`src/rtl/rf_seq_pkg.sv`:
```
// Shared types for the register-file operation sequencer: FSM states and opcodes.
package rf_seq_pkg;

  typedef enum logic [2:0] {
    IDLE,
    LOAD_A,
    LOAD_B,
    EXEC,
    WRITE
  } state_t;

  localparam logic [1:0] OP_MOV_IMM = 2'b00;
  localparam logic [1:0] OP_MOV_REG = 2'b01;
  localparam logic [1:0] OP_ADD     = 2'b10;
  localparam logic [1:0] OP_CMP     = 2'b11;

endpackage

```
`src/rtl/rf_seq_alu.sv`:
```
// Combinational add/subtract with zero, negative and signed-overflow status.
module rf_seq_alu #(
  parameter int DW = 16
) (
  input  logic [DW-1:0] a,
  input  logic [DW-1:0] b,
  input  logic          sub,
  output logic [DW-1:0] res,
  output logic          z,
  output logic          n,
  output logic          v
);

  logic [DW-1:0] b_eff;

  // Subtract as a + ~b + 1; overflow then reduces to the add rule on b_eff.
  always_comb begin
    b_eff = sub ? ~b : b;
    res   = a + b_eff + {{(DW-1){1'b0}}, sub};
    z     = (res == '0);
    n     = res[DW-1];
    v     = (a[DW-1] == b_eff[DW-1]) && (res[DW-1] != a[DW-1]);
  end

endmodule

```
`src/rtl/rf_op_sequencer.sv`:
```
// Sequences regfile read/write ports for one register-transfer instruction
// per start/done handshake, computing C and Z/N/V flags.
module rf_op_sequencer
  import rf_seq_pkg::*;
#(
  parameter int DW   = 16,
  parameter int AW   = 3,
  parameter int IMMW = 8
) (
  input  logic            clk,
  input  logic            reset,
  input  logic            start,
  input  logic [1:0]      op,
  input  logic [AW-1:0]   rd,
  input  logic [AW-1:0]   rn,
  input  logic [AW-1:0]   rm,
  input  logic [IMMW-1:0] imm,
  input  logic [DW-1:0]   rf_data_out,
  output logic [AW-1:0]   readnum,
  output logic [AW-1:0]   writenum,
  output logic            write,
  output logic [DW-1:0]   data_in,
  output logic            busy,
  output logic            done,
  output logic            Z,
  output logic            N,
  output logic            V
);

  state_t          state, state_nx;
  logic [1:0]      op_q;
  logic [AW-1:0]   rd_q, rn_q, rm_q;
  logic [DW-1:0]   a_q, b_q, c_q;
  logic [DW-1:0]   alu_res;
  logic            alu_z, alu_n, alu_v;

  rf_seq_alu #(.DW(DW)) u_alu (
    .a   (a_q),
    .b   (b_q),
    .sub (op_q == OP_CMP),
    .res (alu_res),
    .z   (alu_z),
    .n   (alu_n),
    .v   (alu_v)
  );

  always_comb begin
    state_nx = state;
    readnum  = '0;
    writenum = '0;
    write    = 1'b0;
    case (state)
      IDLE: begin
        if (start) begin
          case (op)
            OP_MOV_IMM: state_nx = WRITE;
            OP_MOV_REG: state_nx = LOAD_B;
            default:    state_nx = LOAD_A;
          endcase
        end
      end
      LOAD_A: begin
        readnum  = rn_q;
        state_nx = LOAD_B;
      end
      LOAD_B: begin
        readnum  = rm_q;
        state_nx = EXEC;
      end
      EXEC:    state_nx = (op_q == OP_CMP) ? IDLE : WRITE;
      WRITE: begin
        write    = 1'b1;
        writenum = rd_q;
        state_nx = IDLE;
      end
      default: state_nx = IDLE;
    endcase
  end

  assign busy    = (state != IDLE);
  assign data_in = c_q;

  always_ff @(posedge clk or posedge reset) begin
    if (reset) begin
      state <= IDLE;
      op_q  <= '0;
      rd_q  <= '0;
      rn_q  <= '0;
      rm_q  <= '0;
      a_q   <= '0;
      b_q   <= '0;
      c_q   <= '0;
      Z     <= 1'b0;
      N     <= 1'b0;
      V     <= 1'b0;
      done  <= 1'b0;
    end else begin
      state <= state_nx;
      done  <= (state != IDLE) && (state_nx == IDLE);
      case (state)
        IDLE: begin
          if (start) begin
            op_q <= op;
            rd_q <= rd;
            rn_q <= rn;
            rm_q <= rm;
            if (op == OP_MOV_IMM) c_q <= {{(DW-IMMW){imm[IMMW-1]}}, imm};
          end
        end
        LOAD_A: a_q <= rf_data_out;
        LOAD_B: b_q <= rf_data_out;
        EXEC: begin
          case (op_q)
            OP_MOV_REG: c_q <= b_q;
            OP_ADD: begin
              c_q <= alu_res;
              Z   <= alu_z;
              N   <= alu_n;
              V   <= alu_v;
            end
            OP_CMP: begin
              Z <= alu_z;
              N <= alu_n;
              V <= alu_v;
            end
            default: ;
          endcase
        end
        default: ;
      endcase
    end
  end

endmodule

```
`config.mk`:
```
export PLATFORM = ihp-sg13g2
export DESIGN_NAME = rf_op_sequencer
export DESIGN_NICKNAME = d
export VERILOG_FILES = /design/src/rtl/rf_seq_pkg.sv /design/src/rtl/rf_seq_alu.sv /design/src/rtl/rf_op_sequencer.sv
export SDC_FILE = /design/constraint.sdc
export NUM_CORES = 1
export LEC_CHECK = 0
export BUFFER_PORTS_ARGS = -buffer_cell sg13g2_buf_2
export CORE_MARGIN = 22
export CORE_UTILIZATION = 50
export DETAILED_ROUTE_END_ITERATION = 12
export PLACE_DENSITY = 0.71
export SETUP_SLACK_MARGIN = 0.2
export SYNTH_ARGS = -nofsm -noshare
export SYNTH_HDL_FRONTEND = slang
export SYNTH_HIERARCHICAL = 1
export SYNTH_SLANG_ARGS = --single-unit
```
`constraint.sdc`:
```
create_clock -name clk -period 2.6 [get_ports clk]
set_clock_uncertainty 0.2 [all_clocks]
set_input_delay 0.26 -clock clk [delete_from_list [all_inputs] [get_ports clk]]
set_output_delay 0.26 -clock clk [all_outputs]
set_load 0.05 [all_outputs]
```
`ihp-sg13g2_excerpts/config.mk`:
```
# Excerpt of ihp-sg13g2/config.mk
# The design's config.mk overrides what is set with ?=.
export DONT_USE_CELLS += \
sg13g2_lgcp_1 \
sg13g2_sighold \
sg13g2_slgcp_1 \
sg13g2_dfrbp_2
export IO_PLACER_V ?= Metal2
export IO_PLACER_H ?= Metal3
export MIN_ROUTING_LAYER    ?= Metal2
export MAX_ROUTING_LAYER    ?= Metal5
```
`ihp-sg13g2_excerpts/tech.lef`:
```
# Excerpt of ihp-sg13g2/lef/sg13g2_tech.lef
LAYER Metal1
  TYPE ROUTING ;
  DIRECTION HORIZONTAL ;
  PITCH 0.42 ;
  WIDTH 0.16 ;
END Metal1
LAYER Metal2
  TYPE ROUTING ;
  DIRECTION VERTICAL ;
  PITCH 0.48 ;
  WIDTH 0.20 ;
END Metal2
LAYER Metal3
  TYPE ROUTING ;
  DIRECTION HORIZONTAL ;
  PITCH 0.42 ;
  WIDTH 0.20 ;
END Metal3
LAYER Metal4
  TYPE ROUTING ;
  DIRECTION VERTICAL ;
  PITCH 0.48 ;
  WIDTH 0.20 ;
END Metal4
LAYER Metal5
  TYPE ROUTING ;
  DIRECTION HORIZONTAL ;
  PITCH 0.42 ;
  WIDTH 0.20 ;
END Metal5
# Excerpt of ihp-sg13g2/lef/sg13g2_stdcell.lef
SITE CoreSite
  CLASS CORE ;
  SIZE 0.48 BY 3.78 ;
END CoreSite
```
`ihp-sg13g2_excerpts/setRC.tcl`:
```
# Excerpt of ihp-sg13g2/setRC.tcl
# Resistance in kohm and capacitance in pF, per um of wire. Final timing uses extracted values instead.
set_layer_rc -layer Metal2 -resistance 2.53519E-03 -capacitance 1.69121E-04
set_layer_rc -layer Metal3 -resistance 1.54329E-03 -capacitance 1.82832E-04
set_layer_rc -layer Metal4 -resistance 6.31424E-04 -capacitance 1.66454E-04
set_layer_rc -layer Metal5 -resistance 6.84051E-04 -capacitance 8.57431E-05
set_wire_rc -signal -resistance 2.07259E-03 -capacitance 1.73072E-04
set_wire_rc -clock -resistance 2.48603E-03 -capacitance 1.44812E-04
```
`ihp-sg13g2_excerpts/cells.lib`:
```
/* An excerpt, not the whole library; the values are those that the flow read. It holds, for a
   selection of cell families, the type with the most instances after synthesis of the first run.
   Some cells of the worst setup path after synthesis of the first run are included. Delay tables
   are given for some arcs of that path, cut to the rows and columns near its slews and loads. Where
   several tables fit an arc's edges, the slowest sets its delay; tables that set no delay on this
   path are left out. The other tables are samples, cut to their first index points. Everything else
   is left out. */
/* ihp-sg13g2/lib/sg13g2_stdcell_typ_1p20V_25C.lib */
library (sg13g2_stdcell_typ_1p20V_25C) {
  delay_model : table_lookup;
  capacitive_load_unit (1,pf);
  leakage_power_unit : "1pW";
  time_unit : "1ns";
  voltage_unit : "1V";
  input_threshold_pct_fall : 50;
  input_threshold_pct_rise : 50;
  nom_temperature : 25;
  nom_voltage : 1.2;
  output_threshold_pct_fall : 50;
  output_threshold_pct_rise : 50;
  slew_lower_threshold_pct_fall : 20;
  slew_lower_threshold_pct_rise : 20;
  slew_upper_threshold_pct_fall : 80;
  slew_upper_threshold_pct_rise : 80;
  operating_conditions (sg13g2_stdcell_typ_1p20V_25C) {
    process : 1;
    temperature : 25;
    voltage : 1.2;
  }
  power_lut_template (POWER_7x7ds1) {
    variable_1 : input_transition_time;
    variable_2 : total_output_net_capacitance;
  }
  lu_table_template (TIMING_DELAY_7x7ds1) {
    variable_1 : input_net_transition;
    variable_2 : total_output_net_capacitance;
  }
  power_lut_template (passive_POWER_7x1ds1) {
    variable_1 : input_transition_time;
  }
  cell (sg13g2_a22oi_1) {
    area : 10.8486;
    pin (Y) {
      direction : "output";
      function : "!((A1*A2)+(B1*B2))";
      timing () {
        related_pin : "B2";
        timing_sense : negative_unate;
        timing_type : combinational;
        when : "(A1 * !A2)";
        cell_rise (TIMING_DELAY_7x7ds1) {
          index_1 ("0.0186, 0.0966");
          index_2 ("0.001, 0.0234, 0.039");
          values ( \
            "0.0488768, 0.181292, 0.271338", \
            "0.0767183, 0.216653, 0.307048" \
          );
        }
      }
    }
    pin (A1) {
      direction : "input";
      capacitance : 0.00310361;
      rise_capacitance : 0.00308057;
      fall_capacitance : 0.00312665;
    }
    pin (A2) {
      direction : "input";
      capacitance : 0.00309569;
      rise_capacitance : 0.00314706;
      fall_capacitance : 0.00304433;
    }
    pin (B1) {
      direction : "input";
      capacitance : 0.00303787;
      rise_capacitance : 0.00317505;
      fall_capacitance : 0.0029007;
    }
    pin (B2) {
      direction : "input";
      capacitance : 0.00301539;
      rise_capacitance : 0.00307879;
      fall_capacitance : 0.002952;
    }
  }
  cell (sg13g2_buf_4) {
    area : 14.5152;
    pin (X) {
      direction : "output";
      function : "A";
      timing () {
        related_pin : "A";
        timing_sense : positive_unate;
        timing_type : combinational;
        cell_fall (TIMING_DELAY_7x7ds1) {
          index_1 ("0.0186, 0.0966");
          index_2 ("0.001, 0.0936");
          values ( \
            "0.0624446, 0.126646", \
            "0.0998451, 0.165055" \
          );
        }
      }
    }
    pin (A) {
      direction : "input";
      capacitance : 0.00370215;
      rise_capacitance : 0.0038592;
      fall_capacitance : 0.00354511;
    }
  }
  cell (sg13g2_dfrbpq_1) {
    area : 48.9888;
    cell_leakage_power : 510.516;
    pin (Q) {
      direction : "output";
      function : "IQ";
      timing () {
        related_pin : "CLK";
        timing_sense : non_unate;
        timing_type : rising_edge;
        cell_rise (TIMING_DELAY_7x7ds1) {
          index_1 ("0.0186, 0.0966");
          index_2 ("0.001, 0.0234");
          values ( \
            "0.156312, 0.221556", \
            "0.193883, 0.259702" \
          );
        }
      }
    }
    pin (CLK) {
      direction : "input";
      capacitance : 0.00276968;
      rise_capacitance : 0.00296935;
      fall_capacitance : 0.00253673;
      internal_power () {
        rise_power (passive_POWER_7x1ds1) {
          index_1 ("0.0186, 0.0966");
          values ( \
            "0.0110468, 0.0106605" \
          );
        }
      }
    }
    pin (D) {
      direction : "input";
      capacitance : 0.00141962;
      rise_capacitance : 0.00140953;
      fall_capacitance : 0.00142972;
    }
    pin (RESET_B) {
      direction : "input";
      capacitance : 0.00508666;
      rise_capacitance : 0.00509659;
      fall_capacitance : 0.00507838;
    }
    ff (IQ,IQN) {
      clear : "RESET_B'";
      clocked_on : "CLK";
      next_state : "D";
    }
  }
  cell (sg13g2_inv_1) {
    area : 5.4432;
    cell_leakage_power : 63.0032;
    pin (Y) {
      direction : "output";
      function : "!(A)";
      timing () {
        related_pin : "A";
        timing_sense : negative_unate;
        timing_type : combinational;
        cell_fall (TIMING_DELAY_7x7ds1) {
          index_1 ("0.0966, 0.174");
          index_2 ("0.001, 0.0234, 0.039");
          values ( \
            "0.0396842, 0.11785, 0.155482", \
            "0.0504068, 0.151895, 0.196172" \
          );
        }
      }
    }
    pin (A) {
      direction : "input";
      capacitance : 0.00286745;
      rise_capacitance : 0.0029192;
      fall_capacitance : 0.00281571;
    }
  }
  cell (sg13g2_mux2_1) {
    area : 18.144;
    cell_leakage_power : 246.339;
    pin (X) {
      direction : "output";
      function : "(!S*A0)+(S*A1)";
      internal_power () {
        related_pin : "S";
        rise_power (POWER_7x7ds1) {
          index_1 ("0.0186, 0.0966");
          index_2 ("0.001, 0.0234, 0.039");
          values ( \
            "0.00907677, 0.00945737, 0.00948487", \
            "0.00898543, 0.00934673, 0.00940513" \
          );
        }
      }
    }
    pin (A0) {
      direction : "input";
      capacitance : 0.00278055;
      rise_capacitance : 0.00282301;
      fall_capacitance : 0.00273808;
    }
    pin (A1) {
      direction : "input";
      capacitance : 0.00288461;
      rise_capacitance : 0.0029269;
      fall_capacitance : 0.00284232;
    }
    pin (S) {
      direction : "input";
      capacitance : 0.00505031;
      rise_capacitance : 0.00509659;
      fall_capacitance : 0.00500403;
    }
  }
  cell (sg13g2_nor2_1) {
    area : 7.2576;
    cell_leakage_power : 82.9235;
    pin (Y) {
      direction : "output";
      function : "!(A+B)";
    }
    pin (A) {
      direction : "input";
      capacitance : 0.00304068;
      rise_capacitance : 0.00301218;
      fall_capacitance : 0.00306918;
    }
    pin (B) {
      direction : "input";
      capacitance : 0.00291906;
      rise_capacitance : 0.00299277;
      fall_capacitance : 0.00284534;
    }
  }
  cell (sg13g2_o21ai_1) {
    area : 9.072;
    cell_leakage_power : 126.64;
    pin (Y) {
      direction : "output";
      function : "!((A1+A2)*B1)";
      timing () {
        related_pin : "A2";
        timing_sense : negative_unate;
        timing_type : combinational;
        cell_rise (TIMING_DELAY_7x7ds1) {
          index_1 ("0.0186, 0.0966, 0.174");
          index_2 ("0.001, 0.0234");
          values ( \
            "0.0584838, 0.216364", \
            "0.0878974, 0.251992", \
            "0.108542, 0.286795" \
          );
        }
      }
    }
    pin (A1) {
      direction : "input";
      capacitance : 0.00337155;
      rise_capacitance : 0.00346418;
      fall_capacitance : 0.00327892;
    }
    pin (A2) {
      direction : "input";
      capacitance : 0.0033406;
      rise_capacitance : 0.00352754;
      fall_capacitance : 0.00315366;
    }
    pin (B1) {
      direction : "input";
      capacitance : 0.00320963;
      rise_capacitance : 0.00329962;
      fall_capacitance : 0.00311964;
    }
  }
  cell (sg13g2_or4_1) {
    area : 14.5152;
    pin (X) {
      direction : "output";
      function : "(A+B+C+D)";
      timing () {
        related_pin : "A";
        timing_sense : positive_unate;
        timing_type : combinational;
        cell_fall (TIMING_DELAY_7x7ds1) {
          index_1 ("0.0186, 0.0966, 0.174");
          index_2 ("0.001, 0.0234, 0.039");
          values ( \
            "0.186325, 0.273292, 0.314355", \
            "0.21251, 0.299456, 0.341238", \
            "0.231399, 0.318971, 0.360401" \
          );
        }
      }
    }
    pin (A) {
      direction : "input";
      capacitance : 0.00258785;
      rise_capacitance : 0.00260102;
      fall_capacitance : 0.00257468;
    }
    pin (B) {
      direction : "input";
      capacitance : 0.00249715;
      rise_capacitance : 0.00253225;
      fall_capacitance : 0.00246206;
    }
    pin (C) {
      direction : "input";
      capacitance : 0.00246439;
      rise_capacitance : 0.00251537;
      fall_capacitance : 0.00241342;
    }
    pin (D) {
      direction : "input";
      capacitance : 0.00238229;
      rise_capacitance : 0.00248657;
      fall_capacitance : 0.00227801;
    }
  }
}
```
# The excerpt's cells in the synthesized netlist of the first run
[synth_cell_usage]
columns = ["cell_type", "count", "area_um2"]
rows = [
  ["mux2_1", 67, 1215.6],
  ["dfrbpq_1", 66, 3233.3],
  ["nor2_1", 49, 355.6],
  ["inv_1", 49, 266.7],
  ["o21ai_1", 33, 299.4],
  ["a22oi_1", 15, 162.7],
  ["buf_4", 7, 101.6],
  ["or4_1", 1, 14.5],
  ["other types (30)", 263, 2981.1],
  ["total", 550, 8630.5],
]

# Slew, load and delay along the worst setup path after synthesis of the first run
# No wires, ideal clock.
[synth_path_start]
path_type = "reg-to-reg"
launch_clk_at_ns = 0.0000
[synth_path_arcs]
columns = ["cell_type", "pins", "edge_in_out", "in_slew_ns", "output_load_pF", "cell_delay_ns"]
rows = [
  ["dfrbpq_1", "CLK to Q", "rise to rise", 0.0000, 0.0165, 0.1924],
  ["and2_1", "A to X", "rise to rise", 0.0766, 0.0264, 0.1680],
  ["inv_1", "A to Y", "rise to fall", 0.1173, 0.0171, 0.1032],
  ["buf_8", "A to X", "fall to fall", 0.0756, 0.0312, 0.1009],
  ["a22oi_1", "B2 to Y", "fall to rise", 0.0290, 0.0086, 0.0982],
  ["a21o_1", "A1 to X", "rise to rise", 0.1155, 0.0106, 0.1533],
  ["a21o_1", "A2 to X", "rise to rise", 0.0590, 0.0032, 0.1088],
  ["a22oi_1", "B1 to Y", "rise to fall", 0.0296, 0.0026, 0.0496],
  ["or4_1", "A to X", "fall to fall", 0.0495, 0.0036, 0.2066],
  ["buf_4", "A to X", "fall to fall", 0.0438, 0.0285, 0.0937],
  ["a221oi_1", "B2 to Y", "fall to rise", 0.0371, 0.0031, 0.1332],
  ["nand4_1", "D to Y", "rise to fall", 0.1095, 0.0109, 0.1923],
  ["buf_1", "A to X", "fall to fall", 0.1567, 0.0028, 0.1057],
  ["mux2_1", "A1 to X", "fall to fall", 0.0248, 0.0032, 0.1067],
  ["o21ai_1", "A2 to Y", "fall to rise", 0.0360, 0.0030, 0.0789],
  ["a21oi_1", "B1 to Y", "rise to fall", 0.0685, 0.0014, 0.0375],
]
[synth_path_end]
t_arrival_ns = 1.9289
t_required_ns = 2.2769
path_slack_ns = 0.3480

==> impl_metrics.csv, run 1 <==
group,metric,value,unit
run_status,run_status,"finished, violations left",
run_status,violations,"fanout limit",
drt,drt-initial-drc-count,288,
drt,route.detailed.drc,0,
worst_setup_path,setup.worst_path.end_class,"flop",
clock_network,cts_root_buf,"buf_4",
final_layout,syn_to_final_growth,19.7,%
clock_network,cts_max_level,4,
worst_hold_path,hold_path_class,"input pin to flop",
drt,drtPass1Iterations,5,
clock_network,clkTransAtPathRegs,0.04,ns
drt,num_vias,4409,
synth,syn_area_per_cell,15.7,µm²
sta,finalSetupViolations,0,
clock_network,clock_latency,0.34,ns
final_layout,instances_no_fill,714,
worst_setup_path,path_max_fanout,8,
sta,drv_fanout,1,
worst_setup_path,start_kind,"flop",
final_layout,diodes,0,
drt,drt_wl_total,17.9,mm
floorplanning,rows,34,
floorplanning,io_pins,66,
sta,hold_violations,0,
worst_setup_path,reg2reg_from,"op_q[1]",
clock_network,cts_tree,"built",
floorplanning,die_y,175,µm
final_layout,nets,740,
worst_setup_path,r2r_setup_slack,0.29,ns
synth,syn-instance-count,550,
drt,ant_nets,0,
synth,synthesis.nets,588,
grt,grt_start_max_net_pins,17,
worst_setup_path,worstRegToRegCells,14,
floorplanning,die_w,175,µm
sta,min_period,2.31,ns
floorplanning,start_util,51.2,%
synth,synth_ff_type,"dfrbpq_1",
sta,rsz0062_at_grt,"true",
final_layout,layout_common_cells,"buf_2, mux2_1, dfrbpq_1",
worst_setup_path,crit_slowest_cell,"and4_1",
clock_network,ctsLongestPathBuffers,2,
placement,place_inst,639,
worst_setup_path,crit_path_max_incr_delay,0.23,ns
drt,wl_metal3,7.75,mm
drt,post_drt_wl_per_cell,25.1,µm
worst_setup_path,crit_chain,"and2_2, buf_8, buf_1, nor3_1, o21ai_1, buf_1, nand4_1, o21ai_1, and4_1, nor3_1, a221oi_1, nand4_1, nor4_2, mux2_1",
worst_setup_path,crit_type,"flop to flop",
sta,finalCritPeriodShare,88.8,%
grt,first_global_vias,4415,
grt,overflow,0,
worst_setup_path,cp.arrival,2.33,ns
run,cap_violations,0,
drt,wl_metal4,668,µm
worst_setup_path,worstPathRequired,2.62,ns
worst_setup_path,worstSetupStartpoint,"op_q[1]",
synth,seq_area_frac_synth,37.5,%
synth,syn_area,8630,µm²
sta,fin_setup_tns,0,ns
sta,worstMarginPinSlew,0.768,ns
drt,wl_metal2,9.48,mm
drt,routed_via_density,6.18,
synth,yosysWarnings,4,
grt,antenna_found_initial,0,
worst_setup_path,worstSetupEndpoint,"Z",
placement,place_congestion,0.538,
clock_network,numCtsBuffers,17,
floorplanning,dieArea,30800,µm²
worst_setup_path,r2r-end,"Z",
floorplanning,core_area,16800,µm²
clock_network,cts_sinks,66,
sta,slew_headroom,69.4,%
sta,max_freq,0.433,GHz
synth,ys_seq_elements,66,
sta,drv_slew,0,
synth,synth.distinct_cells,38,
final_layout,layout_commonest_cell,"buf_2",
placement,dp_hpwl,13.4,mm
final_layout,drive_above_1_share,15.7,%
grt,grt_pass1_wl,28.4,mm
placement,port_buffers,65,
grt,grt_use_total,7.98,%
floorplanning,tap_cells,0,
[how the worst min path moves through the flow]
stage	start	endpoint	cells after the start
floorplan	a_q[0]	a_q[0]	1
global placement	data_in[12]	data_in[12]	2
detailed placement	data_in[12]	data_in[12]	2
CTS	start	data_in[15]	4
global route	start	data_in[15]	4
finish	start	data_in[15]	4
[sequential cells by signal, indices dropped and copies added (netlist names), 2 cells and up]
register,cells
op_q,2
rd_q,3
data_in,16
state,3
a_q,16
b_q,16
rn_q,3
rm_q,3
[cell families (layout without fill, tap and decap cells)]
| kind of cell | Yosys count | count (layout) | synth area share, % |
|---|---|---|---|
| DFF | 66 | 66 | 37.5 |
| AOI/OAI and AO/OA | 110 | 110 | 13.4 |
| muxes | 68 | 68 | 14.3 |
| xor gates and xnor gates | 37 | 37 | 6.22 |
| buffers and inverters | 82 | 246 | 8.85 |
| and+or+nand+nor | 187 | 187 | 19.7 |
[layout make-up]
cell class | instances | area, µm²
fillers | 891 | 6510
clock buffers | 17 | 392
flip-flops and latches | 66 | 3240
inverters | 49 | 269
repair buffers | 166 | 1700
clock inverters | 14 | 76.2
multi-input cells | 402 | 4660
[per-layer routing]
metal	vias to the layer above	share of wire [%]	GRT usage (%)
Metal5	-	0.039	0
Metal4	2	3.7	0.118
Metal2	1976	53	20.2
Metal3	161	43	12.6
Metal1	2270	-	-
[metrics by stage]
stage	util, %	hold WS, ns	worst slack, ns	cell area (µm²)
finish	61.4	0.0376	0.291	10300
global route	61.4	0.000481	0.159	10300
CTS	60.7	0.0184	0.214	10200
detailed placement	54.4	0.0785	0.0851	9160
global placement	54.4	0.0769	0.183	9160
floorplan	-	0.0981	0.348	8630
[repair_timing]
item                                    4_1_cts  5_1_grt
endpoints found under the setup margin        4        8
pin swaps                                     2       18
hold buffers                                 35        0
setup buffers                                 0        9
hold endpoints to repair                     52        0
gates resized for setup                       5       10
[synthesized netlist by cell type, drive strengths merged, types with 3 or more instances]
cell type,number,area [µm²]
or3,7,94.3
nand2b,16,145
nand4,11,120
a21o,15,191
a221oi,15,218
buf,33,497
nand3,10,90.7
or2,11,103
a21oi,32,290
nor3,15,151
xor2,13,189
nor2,49,356
o21ai,33,299
mux2,68,1240
nor2b,10,94.3
nand2,26,189
and3,5,63.5
and2,17,156
nor4,5,65.3
a22oi,15,163
xnor2,24,348
dfrbpq,66,3230
inv,49,267
and4,3,45.4
[critical path, delay by kind of cell, from the launching register on]
kind	cells	cell delay [ns]
AOI/OAI and AO/OA	3	0.49
buffers and inverters	3	0.27
DFF	1	0.19
muxes	1	0.12
and+or+nand+nor	7	0.91
Power of run 1 is not shown: default switching activity piles up to over one toggle a cycle in this logic, so the estimate is an artifact.
==> inputs of run 2 (changes only) <==
BUFFER_PORTS_ARGS = not set   (was -buffer_cell sg13g2_buf_2)
DONT_BUFFER_PORTS = 1   (was not set)
PLACE_DENSITY = 0.66   (was 0.71)
==> run 2 against run 1 <==
  * Cell count shrank 6.6%
  * The run still ends with fanout limit unresolved
  * Clock-buffer cell count is the same
  * Hold slack gained 0.0022 ns
  * Flip-flop and latch count is the same
  * Die area is the same
  * Wire length grew 0.55%
==> impl_metrics.csv, run 2 (synthesized netlist as in run 1, its figures left out) <==
group,metric,value,unit
run_status,run_status,"finished, violations left",
placement,dp_hpwl,13.6,mm
floorplanning,tap_cells,0,
placement,port_buffers,0,
worst_setup_path,crit_slowest_cell,"and4_2",
worst_hold_path,hp-start,"op[0]",
grt,grt_start_max_net_pins,17,
drt,routed_via_density,6.48,
worst_setup_path,worstSetupStartpoint,"op_q[1]",
worst_setup_path,crit_type,"flop to flop",
floorplanning,dieArea,30800,µm²
worst_setup_path,path_max_fanout,7,
drt,drtPass1Iterations,5,
worst_setup_path,crit_chain,"and2_2, buf_8, nor3_1, o21ai_1, and4_2, nand3_1, buf_1, a21oi_1, or4_1, buf_1, buf_1, a21o_1, nand4_1, buf_2, mux2_1, o21ai_1, a21oi_1",
clock_network,numCtsBuffers,17,
drt,wl_metal3,8.13,mm
floorplanning,start_util,51.2,%
sta,slew_headroom,81.5,%
final_layout,layout_commonest_cell,"mux2_1",
worst_setup_path,reg2reg_from,"op_q[1]",
sta,min_period,2.34,ns
floorplanning,io_pins,66,
grt,first_global_vias,4262,
final_layout,syn_to_final_growth,15.3,%
drt,drt_wl_total,18.0,mm
drt,post_drt_wl_per_cell,27.0,µm
sta,max_freq,0.427,GHz
worst_hold_path,hold_path_class,"input pin to flop",
worst_setup_path,cp.arrival,2.36,ns
floorplanning,rows,34,
clock_network,cts_sinks,66,
worst_setup_path,crit_path_max_incr_delay,0.22,ns
run_status,violations,"fanout limit",
grt,grt_use_total,7.99,%
sta,fin_setup_tns,0,ns
clock_network,cts_tree,"built",
sta,worstMarginPinSlew,0.464,ns
worst_setup_path,crit_family,"simple AND/OR/NAND/NOR gates",
drt,route.detailed.drc,0,
clock_network,ctsLongestPathBuffers,2,
final_layout,nets,693,
worst_setup_path,worst-path-buf-inv,5,
grt,overflow,0,
sta,drv_fanout,1,
run,cap_violations,0,
final_layout,diodes,0,
sta,finalSetupViolations,0,
grt,grt_pass1_wl,28.1,mm
sta,drv_slew,0,
sta,finalCritPeriodShare,90.2,%
clock_network,clkTransAtPathRegs,0.04,ns
sta,hold_violations,0,
worst_setup_path,crit_path_frequent_cell,"buf_1",
final_layout,layout_common_cells,"mux2_1, buf_1, dfrbpq_1",
floorplanning,die_y,175,µm
worst_setup_path,setup.worst_path.end_class,"flop",
grt,antenna_found_initial,0,
drt,wl_metal4,597,µm
final_layout,final_core_util,59.1,%
placement,place_congestion,0.540,
drt,drt-initial-drc-count,254,
floorplanning,core_area,16800,µm²
clock_network,cts_root_buf,"buf_4",
final_layout,drive_above_1_share,8.25,%
drt,ant_nets,0,
final_layout,instances_no_fill,667,
clock_network,clock_latency,0.34,ns
placement,place_inst,580,
worst_setup_path,worstPathRequired,2.61,ns
floorplanning,die_w,175,µm
drt,wl_metal2,9.27,mm
drt,num_vias,4325,
clock_network,cts_max_level,4,
worst_setup_path,start_kind,"flop",
sta,rsz0062_at_grt,"true",
run 2: final cells by class:
cell class	count	area, µm²
Fill cell	886	6890
Timing Repair Buffer	119	1300
Clock inverter	14	76.2
Inverter	49	269
Sequential cell	66	3240
Clock buffer	17	392
Multi-Input combinational cell	402	4680
run 2: worst reg2reg max path, stage delays in order, from the launching register on:
cell,delay (ns)
dfrbpq_2,0.19
and2_2,0.16
buf_8,0.11
nor3_1,0.05
o21ai_1,0.12
and4_2,0.22
nand3_1,0.16
buf_1,0.11
a21oi_1,0.07
or4_1,0.11
buf_1,0.09
buf_1,0.09
a21o_1,0.08
nand4_1,0.11
buf_2,0.12
mux2_1,0.12
o21ai_1,0.08
a21oi_1,0.04
run 2: worst paths after layout:
path,endpoint,slack (ns),cells past startpoint
min in group asynchronous,a_q[4],0.34,2
setup reg to reg,data_in[15],0.26,17
setup / recovery,data_in[15],0.26,17
hold reg to reg,rd_q[1],0.12,1
hold / removal,data_in[14],0.04,4
max in group asynchronous,b_q[9],1.12,5
run 2: repair_timing:
action / CTS / global route
pin swaps: 6 / 18
endpoints found under the hold margin: 56 / 0
endpoints found under the setup margin: 4 / 9
hold buffers: 39 / 0
resized for setup: 2 / 19
setup buffers: 2 / 15
run 2: metrics by stage:
stage | cell area, µm² | worst slack, ns | hold WS, ns
global route | 9950 | 0.128 | 0.0210
detailed placement | 8620 | 0.134 | 0.112
CTS | 9760 | 0.209 | 0.00816
floorplan | 8630 | 0.348 | 0.0981
finish | 9950 | 0.256 | 0.0399
global placement | 8620 | 0.170 | 0.108
run 2: layer usage:
metal,track usage (%),up-vias,part of all wire [%]
Metal1,-,2171,-
Metal2,19.9,2017,51
Metal3,12.8,135,45
Metal4,0.0295,2,3.3
Metal5,0,-,0.061
Power of run 2 is left out for the same reason.
